===== src/rtl/pingpong_pkg.sv =====
// ============================================================================
// Module   : pingpong_pkg
// Purpose  : Shared BCD constants, seven-segment table and BCD/binary helpers.
// Revision : 1.0 - initial release
// ============================================================================
`default_nettype none

package pingpong_pkg;

   localparam int BCD_W = 4;

   // Active-low {g..a} patterns, digit 0 in bits [6:0]
   localparam logic [69:0] SEG7_LUT = {
      7'h10, 7'h00, 7'h78, 7'h02, 7'h12,
      7'h19, 7'h30, 7'h24, 7'h79, 7'h40
   };

   localparam logic [6:0] SEG7_BLANK = 7'h7F;

   function automatic logic [31:0] bin_to_bcd(input int unsigned value);
      logic [31:0] result;
      int unsigned v;
      result = '0;
      v      = value;
      for (int i = 0; i < 8; i++) begin
         result[i*BCD_W +: BCD_W] = 4'(v % 10);
         v = v / 10;
      end
      return result;
   endfunction

   function automatic int unsigned bcd_to_bin(input logic [31:0] bcd);
      int unsigned result;
      result = 0;
      for (int i = 7; i >= 0; i--) begin
         result = result * 10 + 32'(bcd[i*BCD_W +: BCD_W]);
      end
      return result;
   endfunction

   function automatic logic [6:0] seg7_encode(input logic [3:0] digit);
      logic [6:0] pattern;
      if (digit > 4'd9) begin
         pattern = SEG7_BLANK;
      end else begin
         pattern = SEG7_LUT[int'(digit)*7 +: 7];
      end
      return pattern;
   endfunction

endpackage

`default_nettype wire


===== src/rtl/btn_debounce.sv =====
// ============================================================================
// Module   : btn_debounce
// Purpose  : Two-flop synchroniser, stability-window debouncer, press pulse.
// Revision : 1.0 - initial release
// ============================================================================
`default_nettype none

module btn_debounce #(
   parameter int DB_CYCLES = 16
) (
   input  logic clk,
   input  logic rst,
   input  logic btn_i,
   output logic press_o
);

   localparam int               c_CW   = (DB_CYCLES > 1) ? $clog2(DB_CYCLES) : 1;
   localparam logic [c_CW-1:0] c_LAST = c_CW'(DB_CYCLES - 1);

   logic            sync1_q;
   logic            sync2_q;
   logic            level_q;
   logic            level_d;
   logic            press_q;
   logic            press_d;
   logic [c_CW-1:0] cnt_q;
   logic [c_CW-1:0] cnt_d;

   // Counter tracks consecutive samples that disagree with the debounced level
   always_comb begin
      level_d = level_q;
      press_d = 1'b0;
      cnt_d   = '0;
      if (sync2_q != level_q) begin
         if (cnt_q == c_LAST) begin
            level_d = sync2_q;
            press_d = sync2_q;
         end else begin
            cnt_d = cnt_q + 1'b1;
         end
      end
   end

   always_ff @(posedge clk or posedge rst) begin
      if (rst) begin
         sync1_q <= 1'b0;
         sync2_q <= 1'b0;
         level_q <= 1'b0;
         press_q <= 1'b0;
         cnt_q   <= '0;
      end else begin
         sync1_q <= btn_i;
         sync2_q <= sync1_q;
         level_q <= level_d;
         press_q <= press_d;
         cnt_q   <= cnt_d;
      end
   end

   assign press_o = press_q;

endmodule

`default_nettype wire


===== src/rtl/bcd_pingpong_ctr.sv =====
// ============================================================================
// Module   : bcd_pingpong_ctr
// Purpose  : Prescaled BCD up/down counter bouncing between MIN and MAX.
//            Define SEG7_DECODE_EN to add the registered seven-segment port.
// Revision : 1.0 - initial release
// ============================================================================
`default_nettype none

module bcd_pingpong_ctr
   import pingpong_pkg::*;
#(
   parameter int DIGITS    = 4,
   parameter int MIN_COUNT = 0,
   parameter int MAX_COUNT = 9999,
   parameter int PRESCALE  = 1000000,
   parameter int DB_CYCLES = 16
) (
   input  logic                      clk,
   input  logic                      rst,
   input  logic                      btn_run,
   input  logic                      btn_dir,
   input  logic                      clr,
   output logic [BCD_W*DIGITS-1:0]   bcd,
   output logic                      dir,
   output logic                      running,
   output logic                      turn
`ifdef SEG7_DECODE_EN
   ,
   output logic [7*DIGITS-1:0]       seg
`endif
);

   localparam int c_W  = BCD_W * DIGITS;
   localparam int c_PW = (PRESCALE > 1) ? $clog2(PRESCALE) : 1;

   localparam logic [c_PW-1:0] c_PRE_LAST = c_PW'(PRESCALE - 1);

   localparam int c_MAX_M1 = (MAX_COUNT > MIN_COUNT) ? MAX_COUNT - 1 : MAX_COUNT;
   localparam int c_MIN_P1 = (MAX_COUNT > MIN_COUNT) ? MIN_COUNT + 1 : MIN_COUNT;

   localparam logic [31:0] c_MIN_FULL    = bin_to_bcd(32'(MIN_COUNT));
   localparam logic [31:0] c_MAX_FULL    = bin_to_bcd(32'(MAX_COUNT));
   localparam logic [31:0] c_MAX_M1_FULL = bin_to_bcd(32'(c_MAX_M1));
   localparam logic [31:0] c_MIN_P1_FULL = bin_to_bcd(32'(c_MIN_P1));

   localparam logic [c_W-1:0] c_MIN_BCD    = c_MIN_FULL[c_W-1:0];
   localparam logic [c_W-1:0] c_MAX_BCD    = c_MAX_FULL[c_W-1:0];
   localparam logic [c_W-1:0] c_MAX_M1_BCD = c_MAX_M1_FULL[c_W-1:0];
   localparam logic [c_W-1:0] c_MIN_P1_BCD = c_MIN_P1_FULL[c_W-1:0];

   logic            w_run_press;
   logic            w_dir_press;
   logic            w_tick;
   logic            w_dir_eff;
   logic [c_W-1:0]  w_inc;
   logic [c_W-1:0]  w_dec;

   logic [c_W-1:0]  cnt_q;
   logic [c_W-1:0]  cnt_d;
   logic [c_PW-1:0] pre_q;
   logic [c_PW-1:0] pre_d;
   logic            dir_q;
   logic            dir_d;
   logic            running_q;
   logic            running_d;
   logic            turn_q;
   logic            turn_d;

   btn_debounce #(
      .DB_CYCLES (DB_CYCLES)
   ) u_db_run (
      .clk     (clk),
      .rst     (rst),
      .btn_i   (btn_run),
      .press_o (w_run_press)
   );

   btn_debounce #(
      .DB_CYCLES (DB_CYCLES)
   ) u_db_dir (
      .clk     (clk),
      .rst     (rst),
      .btn_i   (btn_dir),
      .press_o (w_dir_press)
   );

   assign w_tick    = running_q && (pre_q == c_PRE_LAST);
   assign w_dir_eff = dir_q ^ w_dir_press;

   // Ripple carry/borrow across all digits within one cycle
   always_comb begin
      logic carry;
      logic borrow;
      w_inc  = cnt_q;
      w_dec  = cnt_q;
      carry  = 1'b1;
      borrow = 1'b1;
      for (int i = 0; i < DIGITS; i++) begin
         if (carry) begin
            if (cnt_q[i*BCD_W +: BCD_W] == 4'd9) begin
               w_inc[i*BCD_W +: BCD_W] = 4'd0;
            end else begin
               w_inc[i*BCD_W +: BCD_W] = cnt_q[i*BCD_W +: BCD_W] + 4'd1;
               carry = 1'b0;
            end
         end
         if (borrow) begin
            if (cnt_q[i*BCD_W +: BCD_W] == 4'd0) begin
               w_dec[i*BCD_W +: BCD_W] = 4'd9;
            end else begin
               w_dec[i*BCD_W +: BCD_W] = cnt_q[i*BCD_W +: BCD_W] - 4'd1;
               borrow = 1'b0;
            end
         end
      end
   end

   always_comb begin
      cnt_d     = cnt_q;
      dir_d     = w_dir_eff;
      turn_d    = 1'b0;
      pre_d     = pre_q;
      running_d = running_q ^ w_run_press;

      if (running_q) begin
         pre_d = w_tick ? '0 : pre_q + 1'b1;
      end

      if (clr) begin
         cnt_d = c_MIN_BCD;
         dir_d = 1'b1;
         pre_d = '0;
      end else if (w_tick) begin
         if (MIN_COUNT == MAX_COUNT) begin
            dir_d  = ~w_dir_eff;
            turn_d = 1'b1;
         end else if (w_dir_eff) begin
            if (cnt_q == c_MAX_BCD) begin
               cnt_d  = c_MAX_M1_BCD;
               dir_d  = 1'b0;
               turn_d = 1'b1;
            end else begin
               cnt_d = w_inc;
            end
         end else begin
            if (cnt_q == c_MIN_BCD) begin
               cnt_d  = c_MIN_P1_BCD;
               dir_d  = 1'b1;
               turn_d = 1'b1;
            end else begin
               cnt_d = w_dec;
            end
         end
      end
   end

   always_ff @(posedge clk or posedge rst) begin
      if (rst) begin
         cnt_q     <= c_MIN_BCD;
         pre_q     <= '0;
         dir_q     <= 1'b1;
         running_q <= 1'b0;
         turn_q    <= 1'b0;
      end else begin
         cnt_q     <= cnt_d;
         pre_q     <= pre_d;
         dir_q     <= dir_d;
         running_q <= running_d;
         turn_q    <= turn_d;
      end
   end

   assign bcd     = cnt_q;
   assign dir     = dir_q;
   assign running = running_q;
   assign turn    = turn_q;

`ifdef SEG7_DECODE_EN
   logic [7*DIGITS-1:0] seg_q;

   always_ff @(posedge clk or posedge rst) begin
      if (rst) begin
         seg_q <= {DIGITS{SEG7_BLANK}};
      end else begin
         for (int i = 0; i < DIGITS; i++) begin
            seg_q[i*7 +: 7] <= seg7_encode(cnt_q[i*BCD_W +: BCD_W]);
         end
      end
   end

   assign seg = seg_q;
`endif

endmodule

`default_nettype wire


===== config.mk =====
export PLATFORM = asap7
export DESIGN_NAME = bcd_pingpong_ctr
export DESIGN_NICKNAME = d
export VERILOG_FILES = /design/src/rtl/pingpong_pkg.sv /design/src/rtl/btn_debounce.sv /design/src/rtl/bcd_pingpong_ctr.sv
export SDC_FILE = /design/constraint.sdc
export NUM_CORES = 1
export LEC_CHECK = 0
export ABC_AREA = 1
export BUFFER_PORTS_ARGS = -buffer_cell BUFx2_ASAP7_75t_R
export CAP_MARGIN = 40
export CORE_AREA = 2.5 2.5 15.1 15.3
export CORNER = TC
export DETAILED_ROUTE_END_ITERATION = 8
export DIE_AREA = 0 0 17.6 17.8
export GPL_TIMING_DRIVEN = 1
export SETUP_SLACK_MARGIN = 50.0
export SLEW_MARGIN = 20
export SYNTH_ARGS = -nofsm -noshare
export SYNTH_HDL_FRONTEND = slang
export SYNTH_HIERARCHICAL = 1
export SYNTH_MINIMUM_KEEP_SIZE = 0
export SYNTH_SLANG_ARGS = --single-unit

===== constraint.sdc =====
# times in ps, capacitances in fF
create_clock -name clk -period 310 [get_ports clk]
set_input_delay 93 -clock clk [delete_from_list [all_inputs] [get_ports clk]]
set_output_delay 93 -clock clk [all_outputs]
set_load 2 [all_outputs]

==> impl_results.md, run 1 <==
* Fmax achieved at 3650 MHz
* DR DRC count at 0
* CTS clk-pin slew, worst paths at 30 ps
* Ports at 24
* Maxcap violations at 0
* CTS tree: built
* P&R area growth vs syn at 33.8%
* CORE AREA at 156 um^2
* Biggest area consumer among synthesized cells: DFFASRHQNx1
* Commonest non-fill, non-tap cell in the layout: BUFx3
* Yosys warning total at 34
* N_diodes at 0
* Path category of the worst min-delay check: primary input to flop
* Share of cells above drive strength 1 at 42.1%
* Critical Path End: running
* Setup crit start: running
* Vias/cell at 5.82
* CTS max path bufs at 2
* Crit end category: output pin
* Crit path kind: flop to output pin
* Worst r2r src: bcd[9]
* Final Cell Area at 83.3 um^2
* Port Buf Inserts at 23
* Final net count at 690
* Dominant cells by area after synthesis: DFFASRHQNx1 33%, NAND2x1 10%, NOR2x1 7.7%, OAI21x1 6.6%, NAND2x2 5.2%
* Pwr dens at 5240 mW/mm^2
* Gr usage total at 5.05%
* Drt wl/cell at 1.64 um
* Cell area after synthesis at 62.2 um^2
* Finished Layout Cells at 778
* Maximum VDD drop at 2.70 mV
* Period utilization at 88.4%
* M2 wire length at 464 um
* Most frequent cells in the layout: 116 x BUFx3, 59 x NAND2x1, 56 x INVx1
* Max-slew violation count at 0
* Post-synthesis sequential area ratio at 33.5%
* FP Rows at 46
* CTS buffer count at 5
* LEAKAGE at 0.0769 uW
* Top FF cell, synth: DFFASRHQNx1
* Drt first pass iters at 2
* Initial drt markers at 65
* Pin count of the biggest net entering global routing at 17
* Starting Density at 40.0%
* M3 WL at 700 um
* Reg-to-reg slack, setup at 44 ps
* CTS Root Cell: BUFx4
* Fillers at 821
* Ys async rst share at 100%
* Synth Instances at 489
* Final hold violations at 0
* Register bit total from synthesis at 55
* Max-slew headroom at 65.0%
* Hold path cells at 1
* Worst Setup Start Kind: flop
* Worst Skew at 4.51 ps
* GP Congestion at 0.535
* Vias in the first global route at 4438
* Final ANT Viol Nets at 0
* R2R depth at 10
* Status: finished clean
* Crit path max fanout at 3
* M4 wire len at 88 um
* WL final at 1270 um
* Clock Latency Late Sink at 61 ps
* Slew of the pin with the lowest slew margin at 112 ps
* Final min period at 274 ps
* Total die area at 313 um^2
* Distinct cells, synth at 32
* RSZ-0062 raised after global routing: yes
* Placed Cells incl. Taps at 662
* Hold_buf cts at 0
* Worst Path Arrival at 181 ps
* H-Tree Depth at 2
* Clock sinks at 55
* Final Setup Violations at 0
* Die height at 17.8 um
* R2r endpoint: bcd[14]
* Placed Instance Area at 69.7 um^2
* First-pass GRT wire length at 2100 um
* Via count at 4526
* Syn Area/Cell at 0.127 um^2
* Synth top area share at 33.5%
* Post-Route Setup TNS at 0 ps
* Total gr overflow at 0
* Dpl hpwl at 957 um
* Worst Path Required at 217 ps
* Die Wd at 17.6 um
==> power breakdown <==
group          total [uW]  switching [uW]  internal [uW]
combinational         170            92.1           78.4
clock                 124            68.5           55.1
sequential            143            7.22            136
total                 437             168            269
==> how the worst min path moves through the flow <==
stage	start	end	slack [ps]
floorplan	u_db_dir/sync1_q	u_db_dir/sync2_q	47
global placement	u_db_dir/sync1_q	u_db_dir/sync2_q	48
detailed placement	u_db_dir/sync1_q	u_db_dir/sync2_q	48
CTS	btn_run	u_db_run/sync1_q	25
global route	btn_run	u_db_run/sync1_q	22
finish	btn_run	u_db_run/sync1_q	28
==> area by class of cell <==
type | instances | area, um^2 | area share (%)
clock buffer | 7 | 0.889 | 1.07
clock inverter | 1 | 0.0729 | 0.0875
inverter | 84 | 4.13 | 4.95
multi-input combinational | 336 | 37.7 | 45.3
sequential | 55 | 20.8 | 25.0
tap | 92 | 2.68 | 3.22
tie | 55 | 2.41 | 2.89
timing repair buffer | 148 | 14.6 | 17.5
==> synthesized netlist by cell type (4+ instances only) <==
cell and n:
OR3x1 7, XNOR2x2 4, OAI21x1 35, AOI21x1 20
NAND2x1 73, NOR3x1 8, OAI22x1 4, INVx2 10
INVx1 73, BUFx6f 5, AOI211x1 4, NAND2x2 22
NOR2x2 17, AND3x1 21, AO21x1 18, DFFASRHQNx1 55
NAND3x1 8, OA21x2 7, XOR2x2 6, AND2x2 15
NOR2x1 55, BUFx2 5
==> worst max-delay path, cell delays in order, from the launching register on <==
cell and delay (ps):
DFFASRHQNx1 65, BUFx3 27, INVx3 10, BUFx6f 17
==> flip-flops by register name, summed over array words and instances (netlist names) <==
name,count
u_db_dir/sync1_q,1
dir,1
u_db_dir/level_q,1
u_db_run/sync2_q,1
u_db_run/level_q,1
bcd,16
u_db_run/press_o,1
u_db_run/sync1_q,1
u_db_dir/sync2_q,1
running,1
u_db_run/cnt_q,4
u_db_dir/press_o,1
pre_q,20
turn,1
u_db_dir/cnt_q,4
==> what timing repair did <==
action                                  CTS  global route
setup buffers                            84            23
pin swaps                                29            26
hold endpoints to repair                  0             0
endpoints found under the setup margin   46            45
gates cloned                              1             0
gates resized for setup                  49            29
==> per-layer routing <==
layer  vias up  part of all wire [%]  GRT usage, %
M1        1853                     -             -
M2        2516                    36          10.7
M3         137                    55          11.2
M4          20                   6.9          1.52
M5           0                   1.5         0.825
M6           0                     0             0
M7           -                     0             0
==> per-stage QoR <==
step / hold slack (ps) / power [uW] / util (%) / setup slack [ps]
after floorplan: 46.6 / 247 / - / 36.4
after global placement: 47.5 / 264 / 44.8 / 14.7
after detailed placement: 47.9 / 265 / 44.8 / 14.0
after CTS: 25.4 / 425 / 51.1 / 34.3
after global routing: 22.2 / 455 / 53.5 / 27.8
final: 28.0 / 437 / 53.5 / 35.9
==> cells by family after synthesis <==
family,after synthesis,share of synthesized area (%)
DFF,55,33.5
buffers and inverters,95,8.08
AOI/OAI and AO/OA,89,16.2
xor gates and xnor gates,10,2.58
and+or+nand+nor,237,39.4
other,3,0.211
No activity file was read; power rests on OpenSTA's default activity.
==> inputs of run 2 (changes only) <==
--- a/config.mk
+++ b/config.mk
@@ -8,11 +8,12 @@
 export ABC_AREA = 1
 export BUFFER_PORTS_ARGS = -buffer_cell BUFx2_ASAP7_75t_R
 export CAP_MARGIN = 40
-export CORE_AREA = 2.5 2.5 15.1 15.3
+export CORE_AREA = 2.5 2.5 12.8 13
 export CORNER = TC
 export DETAILED_ROUTE_END_ITERATION = 8
-export DIE_AREA = 0 0 17.6 17.8
+export DIE_AREA = 0 0 15.3 15.5
 export GPL_TIMING_DRIVEN = 1
+export PLACE_DENSITY = 0.79
 export SETUP_SLACK_MARGIN = 50.0
 export SLEW_MARGIN = 20
 export SYNTH_ARGS = -nofsm -noshare
==> run 2 against run 1 <==
Global-route usage rose by 1.5 points. Core utilization increased by 26 points. Via count is 4.9% higher. Die area fell by 24%. Combinational power up 3%. Maximum frequency is 1.9% lower. Critical endpoint is now bcd[11]. Largest cell class unchanged. Largest power group unchanged. Highest routed layer unchanged.
==> impl_results.md, run 2 (synthesis results as in run 1) <==
* CTS buffer count at 5 (unchanged)
* CP max stage cell: DFFASRHQNx1
* Critical Path, Cell by Cell: BUFx3, INVx3, BUFx6f
* Dpl hpwl at 909 um (-5.1%)
* Pin count of the biggest net entering global routing at 18 (+1)
* First-pass GRT wire length at 2090 um (-0.57%)
* Vias in the first global route at 4377 (-1.4%)
* Gr usage total at 6.57% (+1.5 points)
* Max-slew violation count at 0 (unchanged)
* Pwr dens at 4890 mW/mm^2 (-6.8%)
* Crit path max fanout at 2 (-1)
* Total die area at 237 um^2 (-24%)
* CTS max path bufs at 2 (unchanged)
* DR DRC count at 0 (unchanged)
* Worst Path Required at 217 ps (about the same)
* N_diodes at 0 (unchanged)
* Fin worst setup slack at 30.4 ps (-5.43 ps)
* CORE AREA at 105 um^2 (-32%)
* CTS Root Cell: BUFx2
* Die height at 15.5 um (-13%)
* Fmax achieved at 3580 MHz (-1.9%)
* FF/Latch Area at 20.8 um^2 (unchanged)
* P&R area growth vs syn at 33.8% (about the same)
* Via count at 4747 (+4.9%)
* Final ANT Viol Nets at 0 (unchanged)
* Total gr overflow at 0 (unchanged)
* Worst Skew at 6.53 ps (+2.02 ps)
* Placement-stage worst setup slack at 10.6 ps (-3.47 ps)
* Fillers at 469 (-43%)
* RSZ-0062 raised after global routing: yes
* Slew of the pin with the lowest slew margin at 94.1 ps (-17.9 ps)
* WL final at 1380 um (+8.0%)
* Maxcap violations at 0 (unchanged)
* Hold_buf cts at 0 (unchanged)
* Die Wd at 15.3 um (-13%)
* Post-Route Setup TNS at 0 ps (unchanged)
* Period utilization at 90.2% (+1.8 points)
* Ports at 24 (unchanged)
* Max-slew headroom at 70.6% (+5.6 points)
* Placed Cells incl. Taps at 645 (-2.6%)
* Smallest hold slack at 23.3 ps (-4.61 ps)
* Vias/cell at 6.18 (+6.2%)
* Max reg flops at 20 (unchanged)
* Multi-input gate area at 37.9 um^2 (+0.43%)
* Crit end category: output pin
* FP Rows at 38 (-17%)
* Drt first pass iters at 3 (+1)
* H-Tree Depth at 2 (unchanged)
* LEAKAGE at 0.0793 uW (+3.2%)
* Initial drt markers at 51 (-22%)
* Clock sinks at 55 (unchanged)
* Share of cells above drive strength 1 at 43.6% (+1.5 points)
* Crit path kind: flop to output pin
* Final min period at 280 ps (+5.43 ps)
* Crit-path max cell delay at 72 ps (+7 ps)
* Drt wl/cell at 1.79 um (+9.4%)
* CTS clk-pin slew, worst paths at 51 ps (+20 ps)
* Path category of the worst min-delay check: primary input to flop
* Final net count at 696 (+0.87%)
* GP Congestion at 0.544 (+1.7%)
* Status: finished clean
* Final core utilization at 79.1% (+26 points)
* Maximum VDD drop at 2.51 mV (-7.0%)
* Biggest register: pre_q
* Clock Latency Late Sink at 61 ps (about the same)
* Starting Density at 59.1% (+19 points)
* Port Buf Inserts at 23 (unchanged)
* Worst Setup Start Kind: flop
* Final Setup Violations at 0 (unchanged)
* Most frequent cells in the layout: 120 x BUFx3, 57 x NAND2x1, 55 x DFFASRHQNx1, 55 x TIEHIx1, 53 x INVx1
* Worst Path Arrival at 187 ps (+5 ps)
* Final hold violations at 0 (unchanged)
* Finished Layout Cells at 768 (-1.3%)
* CTS tree: built
* Commonest non-fill, non-tap cell in the layout: BUFx3
-- run 2: cell type report --
class / count / share of cell area (%)
Clock buffer: 6 / 0.525
Clock inverter: 2 / 0.175
Inverter: 84 / 5.13
Multi-Input combinational cell: 336 / 45.5
Sequential cell: 55 / 25.0
Tap cell: 76 / 2.66
Tie cell: 55 / 2.89
Timing Repair Buffer: 154 / 18.1
-- run 2: critical path: cells and delay by family (launching register included) --
family | cells | cell delay [ps]
buffers and inverters | 3 | 52
DFF | 1 | 72
-- run 2: worst paths after layout --
kind                                   from                to  slack [ps]  depth (start not counted)
min in group asynchronous               rst  u_db_dir/press_o          44                          2
min reg2reg                u_db_dir/sync1_q  u_db_dir/sync2_q          46                          1
max reg2reg                          bcd[2]            bcd[8]          32                          9
max                                 bcd[11]           bcd[11]          30                          3
min                                 btn_dir  u_db_dir/sync1_q          23                          1
max in group asynchronous               rst         pre_q[19]         172                          3
-- run 2: what timing repair did --
item	in CTS	in global routing
gates resized for setup	65	33
gates cloned	0	0
setup endpoints to repair	49	48
pin swaps	27	37
setup buffers	83	32
-- run 2: power breakdown --
part | switching [uW] | leakage, uW | internal [uW]
clock network | 67.1 | 0.000563 | 22.5
logic | 97.7 | 0.0705 | 77.7
registers | 7.03 | 0.00820 | 135
total | 172 | 0.0793 | 235
-- run 2: per-layer routing --
metal  wire length [um]  vias up  part of all wire [%]  GRT usage [%]
M1                    -     1867                     -              -
M2                  449     2614                    33           13.6
M3                  794      248                    58           15.1
M4                  109       18                   7.9           1.48
M5                   21        0                   1.5           1.23
M6                    0        0                     0              0
M7                    0        -                     0              0
-- run 2: per-stage QoR --
step | cell area, um^2 | total power, uW
after global placement | 69.1 | 263
final | 83.3 | 407
after floorplan | 64.9 | 247
after detailed placement | 69.1 | 264
after CTS | 78.9 | 390
after global routing | 83.3 | 422
==> inputs of run 3 (changes only) <==
--- a/config.mk
+++ b/config.mk
@@ -6,14 +6,14 @@
 export NUM_CORES = 1
 export LEC_CHECK = 0
 export ABC_AREA = 1
-export BUFFER_PORTS_ARGS = -buffer_cell BUFx2_ASAP7_75t_R
+export BUFFER_PORTS_ARGS = -buffer_cell BUFx4_ASAP7_75t_R
 export CAP_MARGIN = 40
-export CORE_AREA = 2.5 2.5 12.8 13
+export CORE_AREA = 2.5 2.5 13.2 13.4
 export CORNER = TC
 export DETAILED_ROUTE_END_ITERATION = 8
-export DIE_AREA = 0 0 15.3 15.5
+export DIE_AREA = 0 0 15.7 15.9
 export GPL_TIMING_DRIVEN = 1
-export PLACE_DENSITY = 0.79
+export PLACE_DENSITY = 0.77
 export SETUP_SLACK_MARGIN = 50.0
 export SLEW_MARGIN = 20
 export SYNTH_ARGS = -nofsm -noshare
==> constraint.sdc (replaced) <==
# times in ps, capacitances in fF
create_clock -name clk -period 239 [get_ports clk]
set_input_delay 71.7 -clock clk [delete_from_list [all_inputs] [get_ports clk]]
set_output_delay 71.7 -clock clk [all_outputs]
set_load 2 [all_outputs]
==> run 3 against run 2 <==
The flow now finishes with violations (negative setup slack). Via count is 4.6% higher. Clock skew fell by 0.12 ps. Total power increased by 41%. Critical path depth grew 7. Sequential share of layout area decreased by 1.9 points. Global-route usage up 0.23 points. Die area rose by 5.3%. Sequential power grew 30%. Worst hold slack lost 14 ps. Critical endpoint is now dir. Highest routed layer unchanged.
==> impl_results.md, run 3 (synthesis results as in run 1) <==
* Port Buf Inserts at 23 (unchanged)
* Gr usage total at 6.80% (+0.23 points)
* Biggest register: pre_q
* Final hold violations at 0 (unchanged)
* Max-slew headroom at 76.5% (+5.9 points)
* Fin worst setup slack at -32.7 ps (-63.2 ps)
* Worst Path Arrival at 317 ps (+131 ps)
* Final min period at 272 ps
* Post-Route Setup TNS at -832 ps (-832 ps)
* Starting Density at 55.6% (-3.6 points)
* Die height at 15.9 um (+2.6%)
* Share of cells above drive strength 1 at 48.2% (+4.5 points)
* Clock Latency Late Sink at 63 ps (+2 ps)
* H-Tree Depth at 2 (unchanged)
* Final net count at 743 (+6.8%)
* Final Setup Violations at 50 (+50)
* R2R depth at 10 (+1)
* Setup crit start: running
* FP Rows at 39 (+2.6%)
* RSZ-0062 raised after global routing: yes
* Initial drt markers at 67 (+31%)
* Final core utilization at 80.3% (+1.2 points)
* First-pass GRT wire length at 2260 um (+8.1%)
* Worst Path Required at 284 ps (+67 ps)
* WL final at 1430 um (+3.7%)
* Final Cell Area at 89.9 um^2 (+8.0%)
* Crit path max fanout at 4 (+2)
* Reg-to-reg slack, setup at -33 ps (-65 ps)
* CTS tree: built
* Crit end category: flop
* CTS clk-pin slew, worst paths at 36 ps (-15 ps)
* Crit-path max cell delay at 68 ps (-4 ps)
* WP depth at 10 (+7)
* Most frequent cells in the layout: 148 x BUFx3, 55 x NAND2x1, 55 x DFFASRHQNx1, 55 x TIEHIx1, 48 x INVx1
* Drt first pass iters at 2 (-1)
* Clock sinks at 55 (unchanged)
* Drt wl/cell at 1.75 um (-2.5%)
* GP Congestion at 0.576 (+5.8%)
* Max-slew violation count at 0 (unchanged)
* Period utilization at 114%
* Final ANT Viol Nets at 0 (unchanged)
* Via count at 4967 (+4.6%)
* Ports at 24 (unchanged)
* Worst Setup Start Kind: flop
* Failing checks: negative setup slack
* LEAKAGE at 0.0924 uW (+17%)
* Dpl hpwl at 1010 um (+11%)
* Total gr overflow at 0 (unchanged)
* Maximum VDD drop at 3.73 mV (+48%)
* Pin count of the biggest net entering global routing at 21 (+3)
* CP Buf/Inv Count at 3 (unchanged)
* CTS max path bufs at 2 (unchanged)
* Commonest non-fill, non-tap cell in the layout: BUFx3
* Die Wd at 15.7 um (+2.6%)
* Status: complete, but fails checks
* Vias/cell at 6.08 (-1.6%)
* CP max stage cell: DFFASRHQNx1
* Max reg flops at 20 (unchanged)
* Vias in the first global route at 4864 (+11%)
* Pwr dens at 6400 mW/mm^2 (+31%)
* Fmax achieved at 3680 MHz
* CORE AREA at 112 um^2 (+6.4%)
* N_diodes at 0 (unchanged)
* Crit path max-delay family: flip-flops
* Critical Path, Cell by Cell: BUFx3, NOR2x2, NAND2x2, INVx2, NAND2x1, NOR2x1, AOI21x1, BUFx3, AO21x1, NAND2x1
* R2r endpoint: dir
* Worst r2r src: running
* Total die area at 250 um^2 (+5.3%)
* CTS Root Cell: BUFx4
* CTS buffer count at 5 (unchanged)
* Worst Skew at 6.41 ps (-0.118 ps)
* Slew of the pin with the lowest slew margin at 75.2 ps (-18.9 ps)
* Path category of the worst min-delay check: primary input to flop
* Maxcap violations at 0 (unchanged)
* Crit path kind: flop to flop
* Critical Path End: dir
* Placed Instance Area at 79.2 um^2 (+15%)
* DR DRC count at 0 (unchanged)
* P&R area growth vs syn at 44.4%
run 3: cell count changes in the layout (fill, tap and decap cells not counted), sizes merged:
cell and change:
XNOR2 +1, INV -1, CKINVDC +2, BUF +45
run 3: area by class of cell:
type                            instances  area (um^2)
Multi-Input combinational cell        337         38.4
Fill cell                             464         22.1
Sequential cell                        55         20.8
Timing Repair Buffer                  200         20.3
Inverter                               84         4.40
Tie cell                               55         2.41
Tap cell                               78         2.27
Clock inverter                          3        0.744
Clock buffer                            5        0.510
run 3: report_power, final:
part           total (uW)  internal [uW]  switching [uW]
Clock                 154           48.7             105
Sequential            184            175            8.58
Combinational         237            112             126
Total                 575            336             239
run 3: stage by stage:
step	total power (uW)	worst slack, ps	hold slack (ps)	cells
6_report	575	-32.7	9.77	817
5_1_grt	594	-39.8	6.11	817
4_1_cts	566	-24.4	9.81	807
3_5_place_dp	381	-24.5	48.1	738
3_3_place_gp	379	-19.2	47.4	738
2_1_floorplan	321	-34.1	46.6	541
run 3: how the worst min path moves through the flow:
stage,cells past startpoint,slack (ps),end,startpoint
finish,1,10,u_db_run/sync1_q,btn_run
global route,1,6,u_db_run/sync1_q,btn_run
CTS,1,10,u_db_run/sync1_q,btn_run
detailed placement,1,48,u_db_dir/sync2_q,u_db_dir/sync1_q
global placement,1,47,u_db_run/sync2_q,u_db_run/sync1_q
floorplan,1,47,u_db_dir/sync2_q,u_db_dir/sync1_q
run 3: timing repair:
| item | in CTS | in global routing |
|---|---|---|
| endpoints found under the setup margin | 56 | 57 |
| pin swaps | 45 | 22 |
| cloned | 1 | 0 |
| setup buffers | 60 | 10 |
| hold buffers | 0 | 0 |
| resized for setup | 90 | 13 |
run 3: metal layers:
layer	vias to the layer above	part of all wire, %	wire length, um	global-route usage (%)
M4	26	7.2	103	1.49
M1	1961	-	-	-
M2	2736	32	459	13.2
M7	-	0	0	0
M3	244	59	840	16.5
M6	0	0	0	0
M5	0	1.5	22	1.12
run 3: worst register-to-register path: cells and delay by family (launching register included):
family          cells  stage delay, ps
simple gates        5              69
flops               1              68
buf+inv             3              68
compound gates      2              49
